===== config.mk =====
export PLATFORM = asap7
export DESIGN_NAME = gen_fip_sign_vec_width_conv_seq_flat
export DESIGN_NICKNAME = d
export VERILOG_FILES = /design/src/rtl/gen_fip_sign_vec_width_conv_seq_if.sv /design/src/rtl/gen_fip_sign_vec_width_conv_seq.sv /design/src/flat_wrapper.sv
export SDC_FILE = /design/constraint.sdc
export NUM_CORES = 1
export LEC_CHECK = 0
export ABC_AREA = 1
export BUFFER_PORTS_ARGS = -buffer_cell BUFx2_ASAP7_75t_R
export CORE_MARGIN = 1
export CORE_UTILIZATION = 35
export CORNER = TC
export CTS_CLUSTER_DIAMETER = 20
export CTS_CLUSTER_SIZE = 10
export DETAILED_ROUTE_END_ITERATION = 6
export GPL_TIMING_DRIVEN = 0
export PLACE_DENSITY = 0.59
export REMOVE_ABC_BUFFERS = 1
export SYNTH_ARGS = -nofsm -noshare
export SYNTH_HDL_FRONTEND = slang
export SYNTH_SLANG_ARGS = --single-unit

===== constraint.sdc =====
# times in ps, capacitances in fF
create_clock -name clk -period 1659 [get_ports clk]
set_clock_uncertainty 10 [all_clocks]
set_input_delay 414.75 -clock clk [delete_from_list [all_inputs] [get_ports clk]]
set_output_delay 414.75 -clock clk [all_outputs]
set_load 2 [all_outputs]

===== src/rtl/gen_fip_sign_vec_width_conv_seq_if.sv =====
// Bus bundle for the signed fixed-point vector width converter.
// The initiator drives start and the packed vector; the converter answers.
interface gen_fip_sign_vec_width_conv_seq_if #(
    parameter int IN_NUM_W  = 17,
    parameter int OUT_NUM_W = 14,
    parameter int VEC_LEN   = 8,
    parameter int IDX_W     = $clog2(VEC_LEN)
);
    logic                         i_start_pls;
    logic [VEC_LEN*IN_NUM_W-1:0]  i_vec;
    logic                         o_busy;
    logic                         o_done_pls;
    logic [VEC_LEN*OUT_NUM_W-1:0] o_vec;
    logic [VEC_LEN-1:0]           o_sat_flags;
    logic [IDX_W:0]               o_sat_cnt;

    modport master (
        output i_start_pls,
        output i_vec,
        input  o_busy,
        input  o_done_pls,
        input  o_vec,
        input  o_sat_flags,
        input  o_sat_cnt
    );

    modport slave (
        input  i_start_pls,
        input  i_vec,
        output o_busy,
        output o_done_pls,
        output o_vec,
        output o_sat_flags,
        output o_sat_cnt
    );
endinterface


===== src/rtl/gen_fip_sign_vec_width_conv_seq.sv =====
// Sequential signed fixed-point vector width converter.
// One element per cycle, round half toward +inf, saturating.
module gen_fip_sign_vec_width_conv_seq #(
    parameter  int IN_NUM_INT_W    = 6,
    parameter  int IN_NUM_FRACT_W  = 11,
    parameter  int OUT_NUM_INT_W   = 4,
    parameter  int OUT_NUM_FRACT_W = 10,
    parameter  int VEC_LEN         = 8,
    localparam int IN_NUM_W        = IN_NUM_INT_W + IN_NUM_FRACT_W,
    localparam int OUT_NUM_W       = OUT_NUM_INT_W + OUT_NUM_FRACT_W,
    localparam int IDX_W           = $clog2(VEC_LEN)
) (
    input logic clk,
    input logic rst,
    gen_fip_sign_vec_width_conv_seq_if.slave bus
);

    localparam int D     = IN_NUM_FRACT_W - OUT_NUM_FRACT_W;
    localparam int WIDEN = (D < 0) ? -D : 0;
    localparam int MAXW  = (IN_NUM_W > OUT_NUM_W) ? IN_NUM_W : OUT_NUM_W;
    localparam int WW    = MAXW + WIDEN + 2;
    localparam int CW    = IDX_W + 1;
    localparam int IV_W  = VEC_LEN * IN_NUM_W;
    localparam int OV_W  = VEC_LEN * OUT_NUM_W;

    localparam logic signed [WW-1:0] MAXV =
        {{(WW-OUT_NUM_W+1){1'b0}}, {(OUT_NUM_W-1){1'b1}}};
    localparam logic signed [WW-1:0] MINV =
        {{(WW-OUT_NUM_W+1){1'b1}}, {(OUT_NUM_W-1){1'b0}}};
    localparam logic [IDX_W-1:0] LAST = IDX_W'(VEC_LEN - 1);

    typedef enum logic [1:0] {
        IDLE,
        CONV,
        DONE
    } state_t;

    state_t             state_q, state_d;
    logic [IDX_W-1:0]   idx_q, idx_d;
    logic [IV_W-1:0]    cap_q, cap_d;
    logic [OV_W-1:0]    work_q, work_d;
    logic [VEC_LEN-1:0] flg_q, flg_d;
    logic [CW-1:0]      cnt_q, cnt_d;
    logic               busy_q, busy_d;
    logic               done_q, done_d;
    logic [OV_W-1:0]    ovec_q, ovec_d;
    logic [VEC_LEN-1:0] osat_q, osat_d;
    logic [CW-1:0]      ocnt_q, ocnt_d;

    logic [IN_NUM_W-1:0]  cur;
    logic signed [WW-1:0] ext;
    logic signed [WW-1:0] scaled;
    logic [OUT_NUM_W-1:0] elem_res;
    logic                 elem_sat;

    assign cur = cap_q[int'(idx_q)*IN_NUM_W +: IN_NUM_W];
    assign ext = {{(WW-IN_NUM_W){cur[IN_NUM_W-1]}}, cur};

    // Align the binary point; narrowing adds the first dropped bit.
    generate
        if (D > 0) begin : g_narrow
            logic signed [WW-1:0] shr;
            assign shr    = ext >>> D;
            assign scaled = shr + $signed({{(WW-1){1'b0}}, cur[D-1]});
        end else if (D < 0) begin : g_widen
            assign scaled = ext <<< WIDEN;
        end else begin : g_same
            assign scaled = ext;
        end
    endgenerate

    // Clamp the aligned value into the output range.
    always_comb begin
        elem_sat = 1'b0;
        elem_res = scaled[OUT_NUM_W-1:0];
        if (scaled > MAXV) begin
            elem_sat = 1'b1;
            elem_res = MAXV[OUT_NUM_W-1:0];
        end else if (scaled < MINV) begin
            elem_sat = 1'b1;
            elem_res = MINV[OUT_NUM_W-1:0];
        end
    end

    // Next-state and datapath updates for IDLE/CONV/DONE.
    always_comb begin
        state_d = state_q;
        idx_d   = idx_q;
        cap_d   = cap_q;
        work_d  = work_q;
        flg_d   = flg_q;
        cnt_d   = cnt_q;
        ovec_d  = ovec_q;
        osat_d  = osat_q;
        ocnt_d  = ocnt_q;
        unique case (state_q)
            IDLE: begin
                if (bus.i_start_pls) begin
                    cap_d   = bus.i_vec;
                    work_d  = '0;
                    flg_d   = '0;
                    cnt_d   = '0;
                    idx_d   = '0;
                    state_d = CONV;
                end
            end
            CONV: begin
                work_d[int'(idx_q)*OUT_NUM_W +: OUT_NUM_W] = elem_res;
                flg_d[idx_q] = elem_sat;
                if (elem_sat) begin
                    cnt_d = cnt_q + CW'(1);
                end
                if (idx_q == LAST) begin
                    // Publish on entry to DONE so outputs ride with the pulse.
                    idx_d   = '0;
                    ovec_d  = work_d;
                    osat_d  = flg_d;
                    ocnt_d  = cnt_d;
                    state_d = DONE;
                end else begin
                    idx_d = idx_q + IDX_W'(1);
                end
            end
            DONE: begin
                state_d = IDLE;
            end
            default: begin
                state_d = IDLE;
            end
        endcase
        busy_d = (state_d != IDLE);
        done_d = (state_d == DONE);
    end

    // State and registered outputs.
    always_ff @(posedge clk or posedge rst) begin
        if (rst) begin
            state_q <= IDLE;
            idx_q   <= '0;
            cap_q   <= '0;
            work_q  <= '0;
            flg_q   <= '0;
            cnt_q   <= '0;
            busy_q  <= 1'b0;
            done_q  <= 1'b0;
            ovec_q  <= '0;
            osat_q  <= '0;
            ocnt_q  <= '0;
        end else begin
            state_q <= state_d;
            idx_q   <= idx_d;
            cap_q   <= cap_d;
            work_q  <= work_d;
            flg_q   <= flg_d;
            cnt_q   <= cnt_d;
            busy_q  <= busy_d;
            done_q  <= done_d;
            ovec_q  <= ovec_d;
            osat_q  <= osat_d;
            ocnt_q  <= ocnt_d;
        end
    end

    assign bus.o_busy      = busy_q;
    assign bus.o_done_pls  = done_q;
    assign bus.o_vec       = ovec_q;
    assign bus.o_sat_flags = osat_q;
    assign bus.o_sat_cnt   = ocnt_q;

endmodule

===== src/flat_wrapper.sv =====
// flat-port wrapper written by rule: the top's interface ports become plain ports
module gen_fip_sign_vec_width_conv_seq_flat 
#(
    parameter  int IN_NUM_INT_W    = 6,
    parameter  int IN_NUM_FRACT_W  = 11,
    parameter  int OUT_NUM_INT_W   = 4,
    parameter  int OUT_NUM_FRACT_W = 10,
    parameter  int VEC_LEN         = 8,
    localparam int IN_NUM_W        = IN_NUM_INT_W + IN_NUM_FRACT_W,
    localparam int OUT_NUM_W       = OUT_NUM_INT_W + OUT_NUM_FRACT_W,
    localparam int IDX_W           = $clog2(VEC_LEN)
)
  (clk, rst, bus_i_start_pls, bus_i_vec, bus_o_busy, bus_o_done_pls, bus_o_vec, bus_o_sat_flags, bus_o_sat_cnt);
  gen_fip_sign_vec_width_conv_seq_if #(.VEC_LEN(VEC_LEN)) bus_i ();
  input logic clk;
  input logic rst;
  input wire logic [$bits(bus_i.i_start_pls)-1:0] bus_i_start_pls;
  input wire logic [$bits(bus_i.i_vec)-1:0] bus_i_vec;
  output wire logic [$bits(bus_i.o_busy)-1:0] bus_o_busy;
  output wire logic [$bits(bus_i.o_done_pls)-1:0] bus_o_done_pls;
  output wire logic [$bits(bus_i.o_vec)-1:0] bus_o_vec;
  output wire logic [$bits(bus_i.o_sat_flags)-1:0] bus_o_sat_flags;
  output wire logic [$bits(bus_i.o_sat_cnt)-1:0] bus_o_sat_cnt;
  assign bus_i.i_start_pls = bus_i_start_pls;
  assign bus_i.i_vec = bus_i_vec;
  assign bus_o_busy = bus_i.o_busy;
  assign bus_o_done_pls = bus_i.o_done_pls;
  assign bus_o_vec = bus_i.o_vec;
  assign bus_o_sat_flags = bus_i.o_sat_flags;
  assign bus_o_sat_cnt = bus_i.o_sat_cnt;
  gen_fip_sign_vec_width_conv_seq #(.IN_NUM_INT_W(IN_NUM_INT_W), .IN_NUM_FRACT_W(IN_NUM_FRACT_W), .OUT_NUM_INT_W(OUT_NUM_INT_W), .OUT_NUM_FRACT_W(OUT_NUM_FRACT_W), .VEC_LEN(VEC_LEN)) u_core (.clk(clk), .rst(rst), .bus(bus_i));
endmodule

===== asap7_excerpts/config.mk =====
# Some lines of asap7/config.mk
# The design's config.mk overrides what is set with ?=.
export DONT_USE_CELLS          = *x1p*_ASAP7* *xp*_ASAP7*
export DONT_USE_CELLS          += SDF* ICG*
export PLACE_DENSITY ?= 0.60
export MIN_ROUTING_LAYER       ?= M2
export MIN_CLK_ROUTING_LAYER   ?= M4
export MAX_ROUTING_LAYER       ?= M7

===== asap7_excerpts/tech.lef =====
# Some lines of asap7/lef/asap7_tech_1x_201209.lef
LAYER M2
  TYPE ROUTING ;
  DIRECTION HORIZONTAL ;
  WIDTH 0.018 ;
  PITCH 0.045 0.036 ;
END M2
LAYER M3
  TYPE ROUTING ;
  DIRECTION VERTICAL ;
  PITCH 0.036 ;
  WIDTH 0.018 ;
END M3
LAYER M4
  TYPE ROUTING ;
  DIRECTION HORIZONTAL ;
  PITCH 0.048 ;
  WIDTH 0.024 ;
END M4
LAYER M5
  TYPE ROUTING ;
  DIRECTION VERTICAL ;
  PITCH 0.048 ;
  WIDTH 0.024 ;
END M5
LAYER M6
  TYPE ROUTING ;
  DIRECTION HORIZONTAL ;
  PITCH 0.064 ;
  WIDTH 0.032 ;
END M6
LAYER M7
  TYPE ROUTING ;
  DIRECTION VERTICAL ;
  PITCH 0.064 ;
  WIDTH 0.032 ;
  TYPE ROUTING ;
  DIRECTION VERTICAL ;
END M7
# Some lines of asap7/lef/asap7sc7p5t_28_R_1x_220121a.lef
SITE asap7sc7p5t
  CLASS CORE ;
  SIZE 0.054 BY 0.270 ;
END asap7sc7p5t

===== asap7_excerpts/setRC.tcl =====
# Some lines of asap7/setRC.tcl
# kohm/um and fF/um, for estimates until the routed wires are extracted.
set_layer_rc -layer M2 -resistance 4.62311E-02 -capacitance 1.84542E-01
set_layer_rc -layer M3 -resistance 3.63251E-02 -capacitance 1.53955E-01
set_layer_rc -layer M4 -resistance 2.03083E-02 -capacitance 1.89434E-01
set_layer_rc -layer M5 -resistance 1.93005E-02 -capacitance 1.71593E-01
set_layer_rc -layer M6 -resistance 1.18619E-02 -capacitance 1.76146E-01
set_layer_rc -layer M7 -resistance 1.25311E-02 -capacitance 1.47030E-01
set_wire_rc -signal -resistance 3.23151E-02 -capacitance 1.73323E-01
set_wire_rc -clock -resistance 5.13971E-02 -capacitance 1.44549E-01

===== asap7_excerpts/cells.lib =====
/* An excerpt, not the whole library; the values are those that the flow read. Cells: for some kinds
   of gate, the type with the most total area after synthesis of the first run. Some cells of the
   worst setup path after layout of the first run are included. Some of that path's arcs have their
   delay table, with only the index points near the path's slews and loads. Of an arc's conditions,
   only those that set its delay on the path are kept. The other tables are samples, cut to their
   first index points. All files have the units and conditions of the first. Everything else is left
   out. */
/* asap7/lib/NLDM/asap7sc7p5t_AO_RVT_TT_nldm_211120.lib.gz */
library (asap7sc7p5t_AO_RVT_TT_nldm_211120) {
  delay_model : table_lookup;
  capacitive_load_unit (1,ff);
  leakage_power_unit : "1pW";
  time_unit : "1ps";
  voltage_unit : "1V";
  nom_temperature : 25;
  nom_voltage : 0.7;
  operating_conditions (PVT_0P7V_25C) {
    process : 1;
    temperature : 25;
    voltage : 0.7;
  }
  cell (AO21x1_ASAP7_75t_R) {
    area : 0.08748;
    leakage_power () {
      value : 121.333;
    }
    pin (Y) {
      direction : output;
      function : "(A1 * A2) + (B)";
      max_capacitance : 46.08;
    }
    pin (A1) {
      direction : input;
      capacitance : 0.556025;
      rise_capacitance : 0.556025;
      fall_capacitance : 0.547479;
    }
    pin (A2) {
      direction : input;
      capacitance : 0.57002;
      rise_capacitance : 0.57002;
      fall_capacitance : 0.56961;
    }
    pin (B) {
      direction : input;
      capacitance : 0.570737;
      rise_capacitance : 0.56451;
      fall_capacitance : 0.570737;
    }
  }
}
/* asap7/lib/NLDM/asap7sc7p5t_INVBUF_RVT_TT_nldm_220122.lib.gz */
library (asap7sc7p5t_INVBUF_RVT_TT_nldm_211120) {
  lu_table_template (delay_template_7x7_x1) {
    variable_1 : input_net_transition;
    variable_2 : total_output_net_capacitance;
  }
  cell (BUFx24_ASAP7_75t_R) {
    area : 0.4374;
    pin (Y) {
      direction : output;
      function : "A";
      max_capacitance : 1474.56;
      timing () {
        related_pin : "A";
        timing_sense : positive_unate;
        timing_type : combinational;
        cell_fall (delay_template_7x7_x1) {
          index_1 ("20, 40, 80, 160");
          index_2 ("23.04, 46.08");
          values ( \
            "33.0749, 38.2496", \
            "40.3835, 45.5676", \
            "51.9473, 57.3235", \
            "68.1914, 73.9716" \
          );
        }
      }
    }
    pin (A) {
      direction : input;
      capacitance : 2.35026;
      rise_capacitance : 2.34978;
      fall_capacitance : 2.35026;
    }
  }
  cell (INVx1_ASAP7_75t_R) {
    area : 0.04374;
    leakage_power () {
      value : 51.1588;
    }
    pin (Y) {
      direction : output;
      function : "!A";
      max_capacitance : 46.08;
    }
    pin (A) {
      direction : input;
      capacitance : 0.619928;
      rise_capacitance : 0.619928;
      fall_capacitance : 0.619647;
    }
  }
  cell (INVx3_ASAP7_75t_R) {
    area : 0.0729;
    pin (Y) {
      direction : output;
      function : "!A";
      max_capacitance : 92.16;
      timing () {
        related_pin : "A";
        timing_sense : negative_unate;
        timing_type : combinational;
        cell_fall (delay_template_7x7_x1) {
          index_1 ("160, 320");
          index_2 ("23.04, 46.08");
          values ( \
            "74.2073, 107.778", \
            "99.9926, 145.174" \
          );
        }
      }
    }
    pin (A) {
      direction : input;
      capacitance : 1.76686;
      rise_capacitance : 1.76574;
      fall_capacitance : 1.76686;
    }
  }
}
/* asap7/lib/NLDM/asap7sc7p5t_OA_RVT_TT_nldm_211120.lib.gz */
library (asap7sc7p5t_OA_RVT_TT_nldm_211120) {
  lu_table_template (delay_template_7x7_x1) {
    variable_1 : input_net_transition;
    variable_2 : total_output_net_capacitance;
  }
  cell (OAI21x1_ASAP7_75t_R) {
    area : 0.11664;
    leakage_power () {
      value : 140.085;
    }
    pin (Y) {
      direction : output;
      function : "(!A1 * !A2) + (!B)";
      max_capacitance : 46.08;
    }
    pin (A1) {
      direction : input;
      capacitance : 1.1124;
      rise_capacitance : 1.1124;
      fall_capacitance : 1.09705;
    }
    pin (A2) {
      direction : input;
      capacitance : 0.952497;
      rise_capacitance : 0.952497;
      fall_capacitance : 0.952422;
    }
    pin (B) {
      direction : input;
      capacitance : 1.25069;
      rise_capacitance : 1.24855;
      fall_capacitance : 1.25069;
    }
  }
  cell (OAI22x1_ASAP7_75t_R) {
    area : 0.1458;
    pin (Y) {
      direction : output;
      function : "(!A1 * !A2) + (!B1 * !B2)";
      max_capacitance : 46.08;
      timing () {
        related_pin : "B2";
        timing_sense : negative_unate;
        timing_type : combinational;
        when : "(A1 * A2 * !B1)";
        cell_rise (delay_template_7x7_x1) {
          index_1 ("40, 80");
          index_2 ("0.72, 1.44");
          values ( \
            "22.0089, 25.7344", \
            "29.055, 33.9236" \
          );
        }
      }
    }
    pin (A1) {
      direction : input;
      capacitance : 1.07027;
      rise_capacitance : 1.05422;
      fall_capacitance : 1.07027;
    }
    pin (A2) {
      direction : input;
      capacitance : 1.2082;
      rise_capacitance : 1.2082;
      fall_capacitance : 1.20629;
    }
    pin (B1) {
      direction : input;
      capacitance : 0.978748;
      rise_capacitance : 0.977069;
      fall_capacitance : 0.978748;
    }
    pin (B2) {
      direction : input;
      capacitance : 1.12179;
      rise_capacitance : 1.12179;
      fall_capacitance : 1.1063;
    }
  }
}
/* asap7/lib/NLDM/asap7sc7p5t_SEQ_RVT_TT_nldm_220123.lib */
library (asap7sc7p5t_SEQ_RVT_TT_nldm_220123) {
  power_lut_template (passive_power_template_7x1) {
    variable_1 : input_transition_time;
  }
  cell (DFFASRHQNx1_ASAP7_75t_R) {
    area : 0.37908;
    leakage_power () {
      value : 288.555;
    }
    pin (QN) {
      direction : output;
      function : "IQN";
      max_capacitance : 46.08;
    }
    pin (CLK) {
      direction : input;
      capacitance : 0.462899;
      rise_capacitance : 0.462899;
      fall_capacitance : 0.461096;
      internal_power () {
        when : "(!D * !RESETN * !SETN * !QN)";
        rise_power (passive_power_template_7x1) {
          index_1 ("5, 10");
          values ( \
            "0.267014, 0.264108" \
          );
        }
      }
    }
    pin (D) {
      direction : input;
      capacitance : 0.561679;
      rise_capacitance : 0.561679;
      fall_capacitance : 0.558755;
    }
    pin (RESETN) {
      direction : input;
      capacitance : 0.73979;
      rise_capacitance : 0.73979;
      fall_capacitance : 0.737324;
    }
    pin (SETN) {
      direction : input;
      capacitance : 1.07945;
      rise_capacitance : 1.07724;
      fall_capacitance : 1.07945;
    }
    ff (IQN,IQNN) {
      clear : "!SETN";
      clocked_on : "CLK";
      next_state : "!D";
      preset : "!RESETN";
    }
  }
}
/* asap7/lib/NLDM/asap7sc7p5t_SIMPLE_RVT_TT_nldm_211120.lib.gz */
library (asap7sc7p5t_SIMPLE_RVT_TT_nldm_211120) {
  lu_table_template (delay_template_7x7_x1) {
    variable_1 : input_net_transition;
    variable_2 : total_output_net_capacitance;
  }
  cell (AND3x1_ASAP7_75t_R) {
    area : 0.08748;
    pin (Y) {
      direction : output;
      function : "(A * B * C)";
      max_capacitance : 46.08;
      timing () {
        related_pin : "C";
        timing_sense : positive_unate;
        timing_type : combinational;
        cell_fall (delay_template_7x7_x1) {
          index_1 ("5, 10, 20");
          index_2 ("5.76, 11.52");
          values ( \
            "32.3047, 51.0386", \
            "34.1354, 52.8242", \
            "37.596, 56.3429" \
          );
        }
      }
    }
    pin (A) {
      direction : input;
      capacitance : 0.589755;
      rise_capacitance : 0.589102;
      fall_capacitance : 0.589755;
    }
    pin (B) {
      direction : input;
      capacitance : 0.553015;
      rise_capacitance : 0.553015;
      fall_capacitance : 0.541101;
    }
    pin (C) {
      direction : input;
      capacitance : 0.55229;
      rise_capacitance : 0.55229;
      fall_capacitance : 0.539277;
    }
  }
  cell (NOR2x1_ASAP7_75t_R) {
    area : 0.08748;
    leakage_power () {
      value : 82.0628;
    }
    pin (Y) {
      direction : output;
      function : "(!A * !B)";
      max_capacitance : 46.08;
      timing () {
        related_pin : "B";
        timing_sense : negative_unate;
        timing_type : combinational;
        cell_rise (delay_template_7x7_x1) {
          index_1 ("20, 40");
          index_2 ("23.04, 46.08");
          values ( \
            "99.886, 189.438", \
            "106.531, 195.971" \
          );
        }
      }
    }
    pin (A) {
      direction : input;
      capacitance : 1.00136;
      rise_capacitance : 0.963743;
      fall_capacitance : 1.00136;
    }
    pin (B) {
      direction : input;
      capacitance : 1.01718;
      rise_capacitance : 1.01718;
      fall_capacitance : 1.01471;
    }
  }
}

* The excerpt's cells in the synthesized netlist of the first run *
instances and area
  library cell      count  area (um^2)
  DFFASRHQNx1       376    142.534
  NOR2x1            344    30.093
  AO21x1            307    26.856
  OAI21x1           123    14.347
  INVx1             237    10.366
  OAI22x1           62     9.040
  AND3x1            16     1.400
  other types (32)  568    57.635
  all cells         2033   292.271

* Cell delays on the worst setup path of the routed design of the first run *
With extracted wires. A load is pins plus wire; the timer also models wire resistance, so a delay can differ from the table's value at that load.

start of the path
  path type = input to register
  arrival at the input port = 414.8 ps

arcs
  library cell  timing arc  edge in and out  input wire delay (ps)  input slew (ps)  fanout  output load (fF)  arc delay (ps)
  BUFx2         A->Y        fall->fall       0.0                    0.1              1       1.99              17.8
  AND3x1        C->Y        fall->fall       0.7                    12.0             11      9.99              47.3
  BUFx6f        A->Y        fall->fall       0.5                    75.9             11      13.14             40.0
  NOR2x1        B->Y        fall->rise       4.0                    26.8             36      30.72             125.8
  INVx3         A->Y        rise->fall       3.0                    286.6            16      23.11             88.2
  BUFx16f       A->Y        fall->fall       2.5                    122.6            17      25.35             49.6
  BUFx24        A->Y        fall->fall       11.3                   43.6             33      42.10             40.3
  OAI22x1       B2->Y       fall->rise       24.0                   79.3             1       1.00              30.8

at the end point
  arrival time = 900.7 ps
  required time = 1716.5 ps
  setup slack = 815.8 ps

==> flow_summary_export.csv, run 1 <==
group,metric,value,unit
drt,vias_per_cell,7.057,
place,placed_cells,2867,
layout,fin_cells,2914,
cts,clockBufferDepth,3,
layout,antenna_cells,0,
floorplan,initial_core_util,35.41,%
layout,final_layout_size_suffix_gt1_share,20.92,%
logic_synthesis,yosysTopAreaCell,"DFFASRHQNx1",
timing,min_period,843.2,ps
grt,grt_util_m2,21.93,%
logic_synthesis,synthTopCellsByArea,"DFFASRHQNx1 49%, NOR2x1 10%, AO21x1 9.2%",
drt,wl_m2,2889,um
floorplan,ios,265,
power_and_ir_drop,p_leak,0.2417,uW
logic_synthesis,yosysWarnings,1,
timing,finalHoldViolations,0,
cts,path_clk_slew,11,ps
timing,finalSetupViolCount,0,
drt,num_vias,20570,
drt,wl_m4,681,um
drt,drc,0,
drt,dr.pass1.iters,4,
cts,ctsResizeCount,0,
cts,hold_buffers,0,
layout,fin_area,353.5,sq um
grt,overflow,0,
logic_synthesis,synth.distinct_cells,39,
power_and_ir_drop,p_per_area,5077,nW/um^2
power_and_ir_drop,vdd_ir_drop_max,1.677,mV
grt,grt_pass1_wl,11090,um
worst_setup_path,required,1716,ps
logic_synthesis,yosysSeqAreaShare,48.77,%
floorplan,dieArea,954.6,sq um
drt,wl_per_cell,2.511,um
logic_synthesis,syn_avg_cell_area,0.1438,sq um
grt,grt_max_degree,58,
logic_synthesis,ys_top_cells_by_count,"376 x DFFASRHQNx1, 344 x NOR2x1, 307 x AO21x1",
worst_setup_path,startpoint_type,"input pin",
layout,nets,2785,
grt,grt.busiest_layer,"M2",
logic_synthesis,synth.most_common_cell,"DFFASRHQNx1",
worst_setup_path,crit_fanout,36,
place,placed_area,339.2,sq um
layout,fill_cells,3974,
timing,slew_viol_final,0,
drt,wl,7318,um
floorplan,die_w,30.90,um
cts,worstSkewPairLatency,99,ps
floorplan,fp.coreArea,825.3,sq um
drt,drt_iter0_drc,411,
logic_synthesis,netlist_area,292.3,sq um
timing,rsz0062_at_grt,"no",
grt,grt.total_usage,9.141,%
cts,htree_levels,2,
grt,grt_pass1_vias,18900,
logic_synthesis,synth_seq_cells,376,
cts,clkSinkCount,376,
floorplan,die_y,30.90,um
timing,finalCritPeriodShare,50.83,%
timing,hold_slack,46.59,ps
timing,slew_headroom,9.400,%
min_path,hp-class,"reg2reg",
drt,wl_m3,3519,um
place,pre_cts_slack,751.1,ps
layout,seqCellArea,142.5,sq um
logic_synthesis,syn_inst,2033,
grt,grtUsagem3,18.20,%
grt,m4_usage,2.757,%
worst_setup_path,crit_type,"in2reg",
place,place_congestion,0.5343,
outcome,status,"finished, final reports clean",
worst_setup_path,arrival,901,ps
logic_synthesis,synthFlopType,"DFFASRHQNx1",
timing,worstMarginPinSlew,289.9,ps
layout,syn2layout_area_growth,20.96,%
cts,cts_buffers,43,
place,dp_hpwl,5340,um
logic_synthesis,synth_async_sr_flop_share,100.0,%
logic_synthesis,synth_top_area_share,48.77,%
floorplan,rows,106,
place,io_buffer_count,264,
timing,fmax,1186,MHz
worst_setup_path,critPathCaptureType,"register",
job,max_cap_violations,0,
cts,cts_tree,"built",
layout,multi_input_area,126.4,sq um
cts,root_buffer,"BUFx8",
cts,post-cts-setup-buffers,0,
timing,layout_setup_ws,815.8,ps
drt,antenna_left,0,
[report_power, final]
| group | leakage (uW) | switching, uW | total [uW] | internal (uW) |
|---|---|---|---|---|
| Sequential | 0.0626 | 78.0 | 511 | 433 |
| Clock | 0.0217 | 113 | 282 | 169 |
| Combinational | 0.157 | 596 | 1000 | 407 |
| Total | 0.242 | 786 | 1790 | 1010 |
[cell families (layout without fill, tap and decap cells)]
| family | Yosys count | count (layout) | synth area share [%] |
|---|---|---|---|
| AO/OA/AOI/OAI | 697 | 697 | 25.27 |
| XOR/XNOR | 14 | 14 | 0.7682 |
| buffers and inverters | 386 | 626 | 7.962 |
| flip-flops | 376 | 376 | 48.77 |
| other | 1 | 376 | 0.01497 |
| AND/OR/NAND/NOR | 559 | 559 | 17.22 |
[stage by stage]
step | util (%) | setup TNS [ps] | power (uW)
after floorplan | - | -79182 | 1342
after global routing | 42.84 | 0 | 1868
final | 42.84 | 0 | 1795
after detailed placement | 41.10 | 0 | 1522
after global placement | 39.19 | -241711 | 1560
after CTS | 42.84 | 0 | 1807
[cells in the final DEF, fill, tap and decap left out, types with 7 or more instances in the layout]
master | netlist | final
OAI21x1 | 123 | 123
OA21x2 | 47 | 47
BUFx10 | 0 | 30
AOI21x1 | 113 | 113
OR3x1 | 17 | 17
AO21x1 | 307 | 307
AND3x1 | 16 | 16
NAND2x1 | 86 | 86
NOR2x2 | 8 | 8
INVx1 | 237 | 232
OAI22x1 | 62 | 62
NOR2x1 | 344 | 344
BUFx24 | 0 | 11
AO32x1 | 29 | 29
NAND2x2 | 7 | 7
OR2x2 | 25 | 25
INVx2 | 9 | 8
AND2x2 | 50 | 50
XOR2x2 | 11 | 11
BUFx2 | 109 | 264
TIEHIx1 | 1 | 376
BUFx16f | 0 | 42
BUFx6f | 6 | 23
DFFASRHQNx1 | 376 | 376
[routing by layer]
metal	vias to the layer above	share of wire, %
M3	1189	48
M6	0	0
M5	2	3.1
M1	7428	-
M2	11770	39
M4	178	9.3
M7	-	0
[path summary, 6_finish.rpt]
| path | startpoint | end | slack (ps) | cells after the start |
|---|---|---|---|---|
| max in group asynchronous | rst | u_core.work_q[33] | 1064 | 6 |
| hold / removal | u_core.work_q[47] | u_core.work_q[47] | 47 | 1 |
| setup / recovery | bus_i_start_pls | u_core.work_q[31] | 816 | 8 |
| hold reg to reg | u_core.work_q[47] | u_core.work_q[47] | 47 | 1 |
| setup reg to reg | u_core.idx_q[0] | u_core.work_q[33] | 844 | 20 |
| min in group asynchronous | rst | u_core.cap_q[88] | 323 | 2 |
[state kept, by name, summed over array words and instances, names as in the netlist]
| signal | count |
|---|---|
| u_core.bus.o_sat_flags | 8 |
| u_core.idx_q | 3 |
| u_core.cnt_q | 4 |
| u_core.bus.o_busy | 1 |
| u_core.bus.o_vec | 112 |
| u_core.state_q | 1 |
| u_core.cap_q | 136 |
| u_core.bus.o_done_pls | 1 |
| u_core.flg_q | 8 |
| u_core.bus.o_sat_cnt | 4 |
| u_core.work_q | 98 |
[worst max-delay path, stage by stage]
cell     delay [ps]
BUFx2            18
AND3x1           47
BUFx6f           40
NOR2x1          126
INVx3            88
BUFx16f          50
BUFx24           40
OAI22x1          31
[layout make-up]
type	count	area share [%]
clock buffers	43	3.695
flip-flops and latches	376	40.32
well taps	266	2.194
inverters	247	3.176
multi-input cells	1270	35.76
tie cells	376	4.652
repair buffers	332	9.848
clock inverters	4	0.3588
No activity file was read; power rests on OpenSTA's default activity.
==> run 2, diff against run 1 <==
--- a/config.mk
+++ b/config.mk
@@ -5,7 +5,7 @@
 export SDC_FILE = /design/constraint.sdc
 export NUM_CORES = 1
 export LEC_CHECK = 0
-export ABC_AREA = 1
+export ABC_AREA = 0
 export BUFFER_PORTS_ARGS = -buffer_cell BUFx2_ASAP7_75t_R
 export CORE_MARGIN = 1
 export CORE_UTILIZATION = 35
@@ -14,7 +14,7 @@
 export CTS_CLUSTER_SIZE = 10
 export DETAILED_ROUTE_END_ITERATION = 6
 export GPL_TIMING_DRIVEN = 0
-export PLACE_DENSITY = 0.59
+export PLACE_DENSITY = 0.62
 export REMOVE_ABC_BUFFERS = 1
 export SYNTH_ARGS = -nofsm -noshare
 export SYNTH_HDL_FRONTEND = slang
==> constraint.sdc (replaced) <==
# times in ps, capacitances in fF
create_clock -name clk -period 720 [get_ports clk]
set_clock_uncertainty 10 [all_clocks]
set_input_delay 180 -clock clk [delete_from_list [all_inputs] [get_ports clk]]
set_output_delay 180 -clock clk [all_outputs]
set_load 2 [all_outputs]
==> run 2 against run 1 <==
  * Utilization up 0.30 points
  * Sequential cell count down 1
  * First-iteration DRC count down 18%
  * Synthesized area down 9.6%
  * Sequential share of layout area up 3.7 points
  * Largest power group unchanged
==> flow_summary_export.csv, run 2 <==
group,metric,value,unit
layout,syn2layout_area_growth,22.12,%
floorplan,initial_core_util,35.32,%
worst_setup_path,slowest_delay,78,ps
grt,overflow,0,
drt,antenna_left,0,
drt,dr.pass1.iters,4,
worst_setup_path,crit_fanout,19,
logic_synthesis,syn_avg_cell_area,0.1592,sq um
layout,antenna_cells,0,
outcome,status,"finished, final reports clean",
layout,final_cell_mix,"375 x DFFASRHQNx1, 375 x TIEHIx1, 264 x BUFx2",
timing,rsz0062_at_grt,"yes",
drt,drt_iter0_drc,338,
worst_setup_path,cp.depth,17,
logic_synthesis,yosysWarnings,1,
logic_synthesis,yosys.area_share.adder,0,%
worst_setup_path,critPathCaptureType,"register",
logic_synthesis,synth_comb_area_leader,"compound AO/OA/AOI/OAI gates",
drt,wl_per_cell,2.494,um
logic_synthesis,synthFlopType,"DFFASRHQNx1",
timing,min_period,699.1,ps
logic_synthesis,yosysSeqAreaShare,53.80,%
grt,grt_max_degree,60,
floorplan,dieArea,868.9,sq um
layout,top_register,"u_core.cap_q",
timing,finalHoldViolations,0,
job,max_cap_violations,0,
worst_setup_path,crit_path_cell_trace,"BUFx6f, BUFx6f, BUFx10, BUFx6f, BUFx6f, AND2x2, AO21x1, OA22x2, NAND2x1, AND4x1, AND4x1, XNOR2x2, AO21x2, AND2x2, OA21x2, OA22x2, OAI22x1",
layout,nets,2409,
worst_setup_path,crit_type,"reg2reg",
drt,wl,6297,um
worst_setup_path,path_buf_inv,5,
logic_synthesis,netlist_area,264.2,sq um
logic_synthesis,syn_inst,1660,
power_and_ir_drop,p_per_area,12430,nW/um^2
place,dp_hpwl,4429,um
logic_synthesis,synth_top_area_share,53.80,%
place,placed_area,307.3,sq um
logic_synthesis,synth_async_sr_flop_share,100.0,%
place,pre_cts_slack,-97.92,ps
cts,root_buffer,"BUFx8",
logic_synthesis,synth.most_common_cell,"DFFASRHQNx1",
timing,slew_headroom,11.57,%
timing,worstMarginPinSlew,283.0,ps
worst_setup_path,path_delay_family,"compound AO/OA/AOI/OAI gates",
timing,hold_slack,46.77,ps
worst_setup_path,required,774,ps
logic_synthesis,synth.distinct_cells,44,
cts,htree_levels,2,
worst_setup_path,critPathCapture,"u_core.work_q[17]",
logic_synthesis,synthTopCellsByArea,"DFFASRHQNx1 54%, OA21x2 10%, NAND2x1 8.7%",
cts,cts_tree,"built",
logic_synthesis,ys_top_cells_by_count,"375 x DFFASRHQNx1, 263 x OA21x2, 262 x NAND2x1",
timing,finalCritPeriodShare,97.09,%
drt,vias_per_cell,7.021,
layout,largest_register_ffs,136,
logic_synthesis,synth_compound_area_share,23.85,%
layout,fin_area,322.7,sq um
timing,slew_viol_final,0,
drt,num_vias,17730,
grt,grt_pass1_wl,9439,um
grt,grt_pass1_vias,16190,
worst_setup_path,startpoint,"u_core.idx_q[0]",
floorplan,ios,265,
drt,drc,0,
worst_setup_path,cp_slowest_cell,"DFFASRHQNx1",
worst_setup_path,reg2reg_to,"u_core.work_q[17]",
worst_setup_path,cp_common_cell,"BUFx6f",
worst_setup_path,arrival,753,ps
floorplan,fp.coreArea,748.1,sq um
grt,grt.total_usage,8.590,%
floorplan,die_y,29.48,um
worst_setup_path,startpoint_type,"register",
place,place_congestion,0.5500,
floorplan,die_w,29.48,um
cts,cts_buffers,43,
logic_synthesis,yosysTopAreaCell,"DFFASRHQNx1",
worst_setup_path,r2r_start,"u_core.idx_q[0]",
worst_setup_path,rr_worst_depth,17,
logic_synthesis,yosys.area_share.simple,15.06,%
logic_synthesis,synth_seq_cells,375,
cts,worstSkewPairLatency,99,ps
power_and_ir_drop,vdd_ir_drop_max,5.685,mV
timing,finalSetupViolCount,0,
worst_setup_path,rrSetupSlack,21,ps
power_and_ir_drop,p_leak,0.2221,uW
cts,path_clk_slew,11,ps
timing,layout_setup_ws,20.93,ps
timing,fmax,1430,MHz
cts,clockBufferDepth,3,
floorplan,rows,101,
logic_synthesis,synth_xor_area_share,0.9711,%
min_path,hp-class,"reg2reg",
place,io_buffer_count,264,
layout,final_layout_size_suffix_gt1_share,35.83,%
cts,clkSinkCount,375,
cts,hold_buffers,0,
## run 2: cell types whose count changed after synthesis, sizes merged, moves of 98 or more
cell | previous run | this run
OA21 | 47 | 263
NOR2 | 352 | 7
AOI21 | 113 | 12
INV | 247 | 149
AO21 | 311 | 92
NAND2 | 93 | 267
## run 2: worst register-to-register path, stage by stage, from the launching register on
cell and delay (ps):
DFFASRHQNx1 78, BUFx6f 34, BUFx6f 28, BUFx10 32, BUFx6f 27, BUFx6f 27, AND2x2 26, AO21x1 21
OA22x2 27, NAND2x1 29, AND4x1 47, AND4x1 40, XNOR2x2 46, AO21x2 38, AND2x2 34, OA21x2 42
OA22x2 56, OAI22x1 25
## run 2: layer usage
layer  up-vias  global-route usage (%)  routed length [um]
M1        6376                       -                   -
M2       10130                   21.29                2489
M3        1037                   16.69                2953
M4         177                   2.500                 663
M5           6                   1.872                 189
M6           0                       0                   1
M7           -                       0                   0
## run 2: worst min path at each step
stage | startpoint | end | slack [ps] | depth (start not counted)
2_1_floorplan | u_core.work_q[49] | u_core.work_q[49] | 44 | 1
6_report | u_core.bus.o_sat_flags[7] | u_core.bus.o_sat_flags[7] | 47 | 1
5_1_grt | u_core.bus.o_vec[109] | u_core.bus.o_vec[109] | 48 | 1
4_1_cts | u_core.bus.o_vec[109] | u_core.bus.o_vec[109] | 47 | 1
3_5_place_dp | u_core.work_q[78] | u_core.work_q[78] | 47 | 1
3_3_place_gp | u_core.work_q[49] | u_core.work_q[49] | 46 | 1
## run 2: logic make-up after synthesis
family | Yosys count
AO/OA/AOI/OAI | 556
buffers and inverters | 275
XOR/XNOR | 16
other | 1
AND/OR/NAND/NOR | 437
flip-flops | 375
## run 2: layout make-up
type | count | area [sq um]
Fill cell | 3553 | 425.4
Sequential cell | 375 | 142.2
Multi-Input combinational cell | 1009 | 105.4
Timing Repair Buffer | 317 | 30.47
Tie cell | 375 | 16.40
Clock buffer | 43 | 13.06
Tap cell | 253 | 7.377
Inverter | 149 | 6.663
Clock inverter | 4 | 1.166
## run 2: power breakdown
| group | switching [uW] | leakage (uW) | internal [uW] | total (uW) |
|---|---|---|---|---|
| combinational | 1200 | 0.136 | 1000 | 2210 |
| clock | 260 | 0.0217 | 389 | 649 |
| sequential | 166 | 0.0647 | 991 | 1160 |
| total | 1630 | 0.222 | 2390 | 4010 |
## run 2: stage by stage
stage / std cells / setup TNS, ps / utilization, % / power (uW)
floorplan: 1908 / -357587 / - / 2907
detailed placement: 2466 / -2979 / 41.08 / 3355
finish: 2525 / 0 / 43.14 / 4012
CTS: 2522 / 0 / 43.10 / 4034
global route: 2525 / -0.1848 / 43.14 / 4165
global placement: 2425 / -574786 / 39.72 / 3319
## run 2: what timing repair did
action | in CTS | in global routing
endpoints found under the setup margin | 87 | 16
endpoints found under the hold margin | 0 | 0
gates resized for setup | 1 | 1
setup buffers | 9 | 3
pin swaps | 1 | 1
==> run 3, diff against run 2 <==
--- a/config.mk
+++ b/config.mk
@@ -10,12 +10,15 @@
 export CORE_MARGIN = 1
 export CORE_UTILIZATION = 35
 export CORNER = TC
+export CTS_BUF_LIST = BUFx4_ASAP7_75t_R BUFx8_ASAP7_75t_R
 export CTS_CLUSTER_DIAMETER = 20
 export CTS_CLUSTER_SIZE = 10
 export DETAILED_ROUTE_END_ITERATION = 6
 export GPL_TIMING_DRIVEN = 0
 export PLACE_DENSITY = 0.62
+export RECOVER_POWER = 25
 export REMOVE_ABC_BUFFERS = 1
+export SLEW_MARGIN = 10
 export SYNTH_ARGS = -nofsm -noshare
 export SYNTH_HDL_FRONTEND = slang
 export SYNTH_SLANG_ARGS = --single-unit
==> run 3 against run 2 <==
  * The run now ends with max-slew violations unresolved
  * Non-clock buffer count up 5
  * Clock power down 36%
  * Register-to-register slack better by 3 ps
  * Sequential power about the same
  * Setup slack better by 3.2 ps
  * First-iteration DRC count down 4.4%
  * Critical path depth down 2
  * Sequential share of layout area up 1.1 points
  * Routed wire length up 0.33%
  * Utilization down 1.1 points
  * Count of clock-buffer cells in the layout unchanged
  * Critical endpoint unchanged
  * Highest routed layer is now M5
==> flow_summary_export.csv, run 3 (same netlist as run 2, synthesis figures left out) <==
group,metric,value,unit
layout,largest_register_ffs,136,
drt,dr.pass1.iters,4,
place,dp_hpwl,4472,um
worst_setup_path,critPathCaptureType,"register",
drt,num_vias,17830,
drt,antenna_left,0,
floorplan,die_y,29.48,um
layout,fin_util,42.08,%
drt,vias_per_cell,7.047,
cts,hold_buffers,0,
layout,final_cell_mix,"375 x DFFASRHQNx1, 375 x TIEHIx1, 270 x BUFx2",
power_and_ir_drop,clockPowerShare,11.0,%
floorplan,fp.coreArea,748.1,sq um
place,placed_cells,2471,
layout,antenna_cells,0,
cts,root_buffer,"BUFx8",
grt,grt_max_degree,57,
layout,fin_cells,2530,
worst_setup_path,startpoint_type,"register",
floorplan,rows,101,
worst_setup_path,path_buf_inv,4,
outcome,violations,"max-slew violations",
layout,top_register,"u_core.cap_q",
timing,finalHoldViolations,0,
grt,grt.total_usage,8.621,%
drt,wl,6318,um
worst_setup_path,path_delay_family,"compound AO/OA/AOI/OAI gates",
place,io_buffer_count,264,
place,place_congestion,0.5500,
layout,nets,2414,
cts,clockBufferDepth,3,
cts,clkSinkCount,375,
cts,htree_levels,2,
drt,wl_per_cell,2.497,um
cts,path_clk_slew,15,ps
floorplan,ios,265,
floorplan,initial_core_util,35.32,%
drt,drc,0,
power_and_ir_drop,p_switching,1577,uW
power_and_ir_drop,p_int,2187,uW
outcome,status,"finished with violations",
floorplan,dieArea,868.9,sq um
layout,syn2layout_area_growth,19.11,%
cts,cts_tree,"built",
worst_setup_path,cp_common_cell,"OA22x2",
layout,final_layout_size_suffix_gt1_share,35.92,%
power_and_ir_drop,p_per_area,11960,nW/um^2
grt,overflow,0,
layout,fill_cells,3626,
worst_setup_path,required,769,ps
timing,min_period,695.9,ps
power_and_ir_drop,seqPwrFrac,30.7,%
timing,finalCritPeriodShare,96.65,%
timing,finalSetupViolCount,0,
timing,worstMarginPinSlew,397.9,ps
power_and_ir_drop,p_leak,0.2078,uW
timing,fmax,1437,MHz
worst_setup_path,crit_path_cell_trace,"BUFx3, BUFx6f, INVx3, BUFx16f, AO21x1, OA22x2, NAND2x1, AND5x2, AND4x1, XNOR2x2, AO21x2, AND2x2, OA21x2, OA22x2, OAI22x1",
job,max_cap_violations,0,
worst_setup_path,crit_type,"reg2reg",
timing,slew_headroom,-24.35,%
timing,slew_viol_final,47,
power_and_ir_drop,vdd_ir_drop_max,5.424,mV
timing,rsz0062_at_grt,"no",
floorplan,die_w,29.48,um
worst_setup_path,slowest_delay,72,ps
grt,grt_pass1_vias,16260,
cts,cts_buffers,43,
worst_setup_path,arrival,745,ps
cts,worstSkewPairLatency,88,ps
power_and_ir_drop,combPwrFrac,58.3,%
worst_setup_path,crit_fanout,36,
worst_setup_path,cp_slowest_cell,"DFFASRHQNx1",
grt,grt_pass1_wl,9479,um
power_and_ir_drop,swShare,41.90,%
drt,drt_iter0_drc,323,
min_path,hp-class,"reg2reg",
run 3: cell count changes in the layout (fill, tap and decap cells not counted), sizes merged:
| cell | before | now |
|---|---|---|
| CKINVDC | 2 | 1 |
| BUF | 360 | 365 |
| INV | 151 | 152 |
run 3: power by group through the flow:
stage / registers, uW / logic, uW / clock network [uW]
final: 1150 / 2200 / 414
after global placement: 1210 / 2110 / 0
after global routing: 1170 / 2300 / 444
after detailed placement: 1170 / 2180 / 0
after floorplan: 1180 / 1730 / 0
after CTS: 1160 / 2210 / 424
run 3: final cells by class:
| cell class | count | area [sq um] | share of cell area, % |
|---|---|---|---|
| timing repair buffer | 322 | 28.66 | 9.107 |
| tie | 375 | 16.40 | 5.211 |
| sequential | 375 | 142.2 | 45.16 |
| multi-input combinational | 1009 | 105.4 | 33.49 |
| inverter | 149 | 6.634 | 2.108 |
| clock inverter | 4 | 0.5978 | 0.1899 |
| tap | 253 | 7.377 | 2.344 |
| clock buffer | 43 | 7.523 | 2.390 |
run 3: routing by layer:
metal  track usage (%)  wire length (um)  vias to the layer above
M1                   -                 -                     6386
M6                   0                 0                        0
M3               16.89              3002                      998
M7                   0                 0                        -
M4               2.389               641                      168
M2               21.52              2502                    10280
M5               1.659               172                        0
run 3: final timing paths:
path / from / end / slack (ps) / cells past startpoint
hold reg to reg: u_core.bus.o_sat_flags[7] / u_core.bus.o_sat_flags[7] / 47 / 1
max in group asynchronous: rst / u_core.cap_q[134] / 88 / 5
hold / removal: u_core.bus.o_sat_flags[7] / u_core.bus.o_sat_flags[7] / 47 / 1
setup / recovery: u_core.idx_q[0] / u_core.work_q[17] / 24 / 15
min in group asynchronous: rst / u_core.cap_q[115] / 180 / 2
setup reg to reg: u_core.idx_q[0] / u_core.work_q[17] / 24 / 15
run 3: worst reg2reg max path, delay by kind of cell, from the launching register on:
kind,cells,stage delay [ps]
AOI/OAI and AO/OA,6,237
xor gates and xnor gates,1,45
buffers and inverters,4,142
DFF,1,72
and+or+nand+nor,4,160
run 3: stage by stage:
| step | setup WS [ps] | instance area, sq um | TNS [ps] | power (uW) | hold WS, ps |
|---|---|---|---|---|---|
| 6_report | 24.11 | 314.8 | 0 | 3764 | 46.61 |
| 5_1_grt | 0.4844 | 314.8 | 0 | 3917 | 47.71 |
| 4_1_cts | 9.415 | 316.3 | 0 | 3788 | 46.92 |
| 3_5_place_dp | -70.59 | 307.5 | -1279 | 3349 | 46.86 |
| 3_3_place_gp | -927.8 | 297.1 | -574786 | 3319 | 45.58 |
| 2_1_floorplan | -600.9 | 270.5 | -357587 | 2907 | 43.93 |
run 3: repair_timing:
item                       4_1_cts  5_1_grt
setup endpoints to repair       55       15
gates resized for setup          1        1
setup buffers                    7        3
pin swaps                        1        1
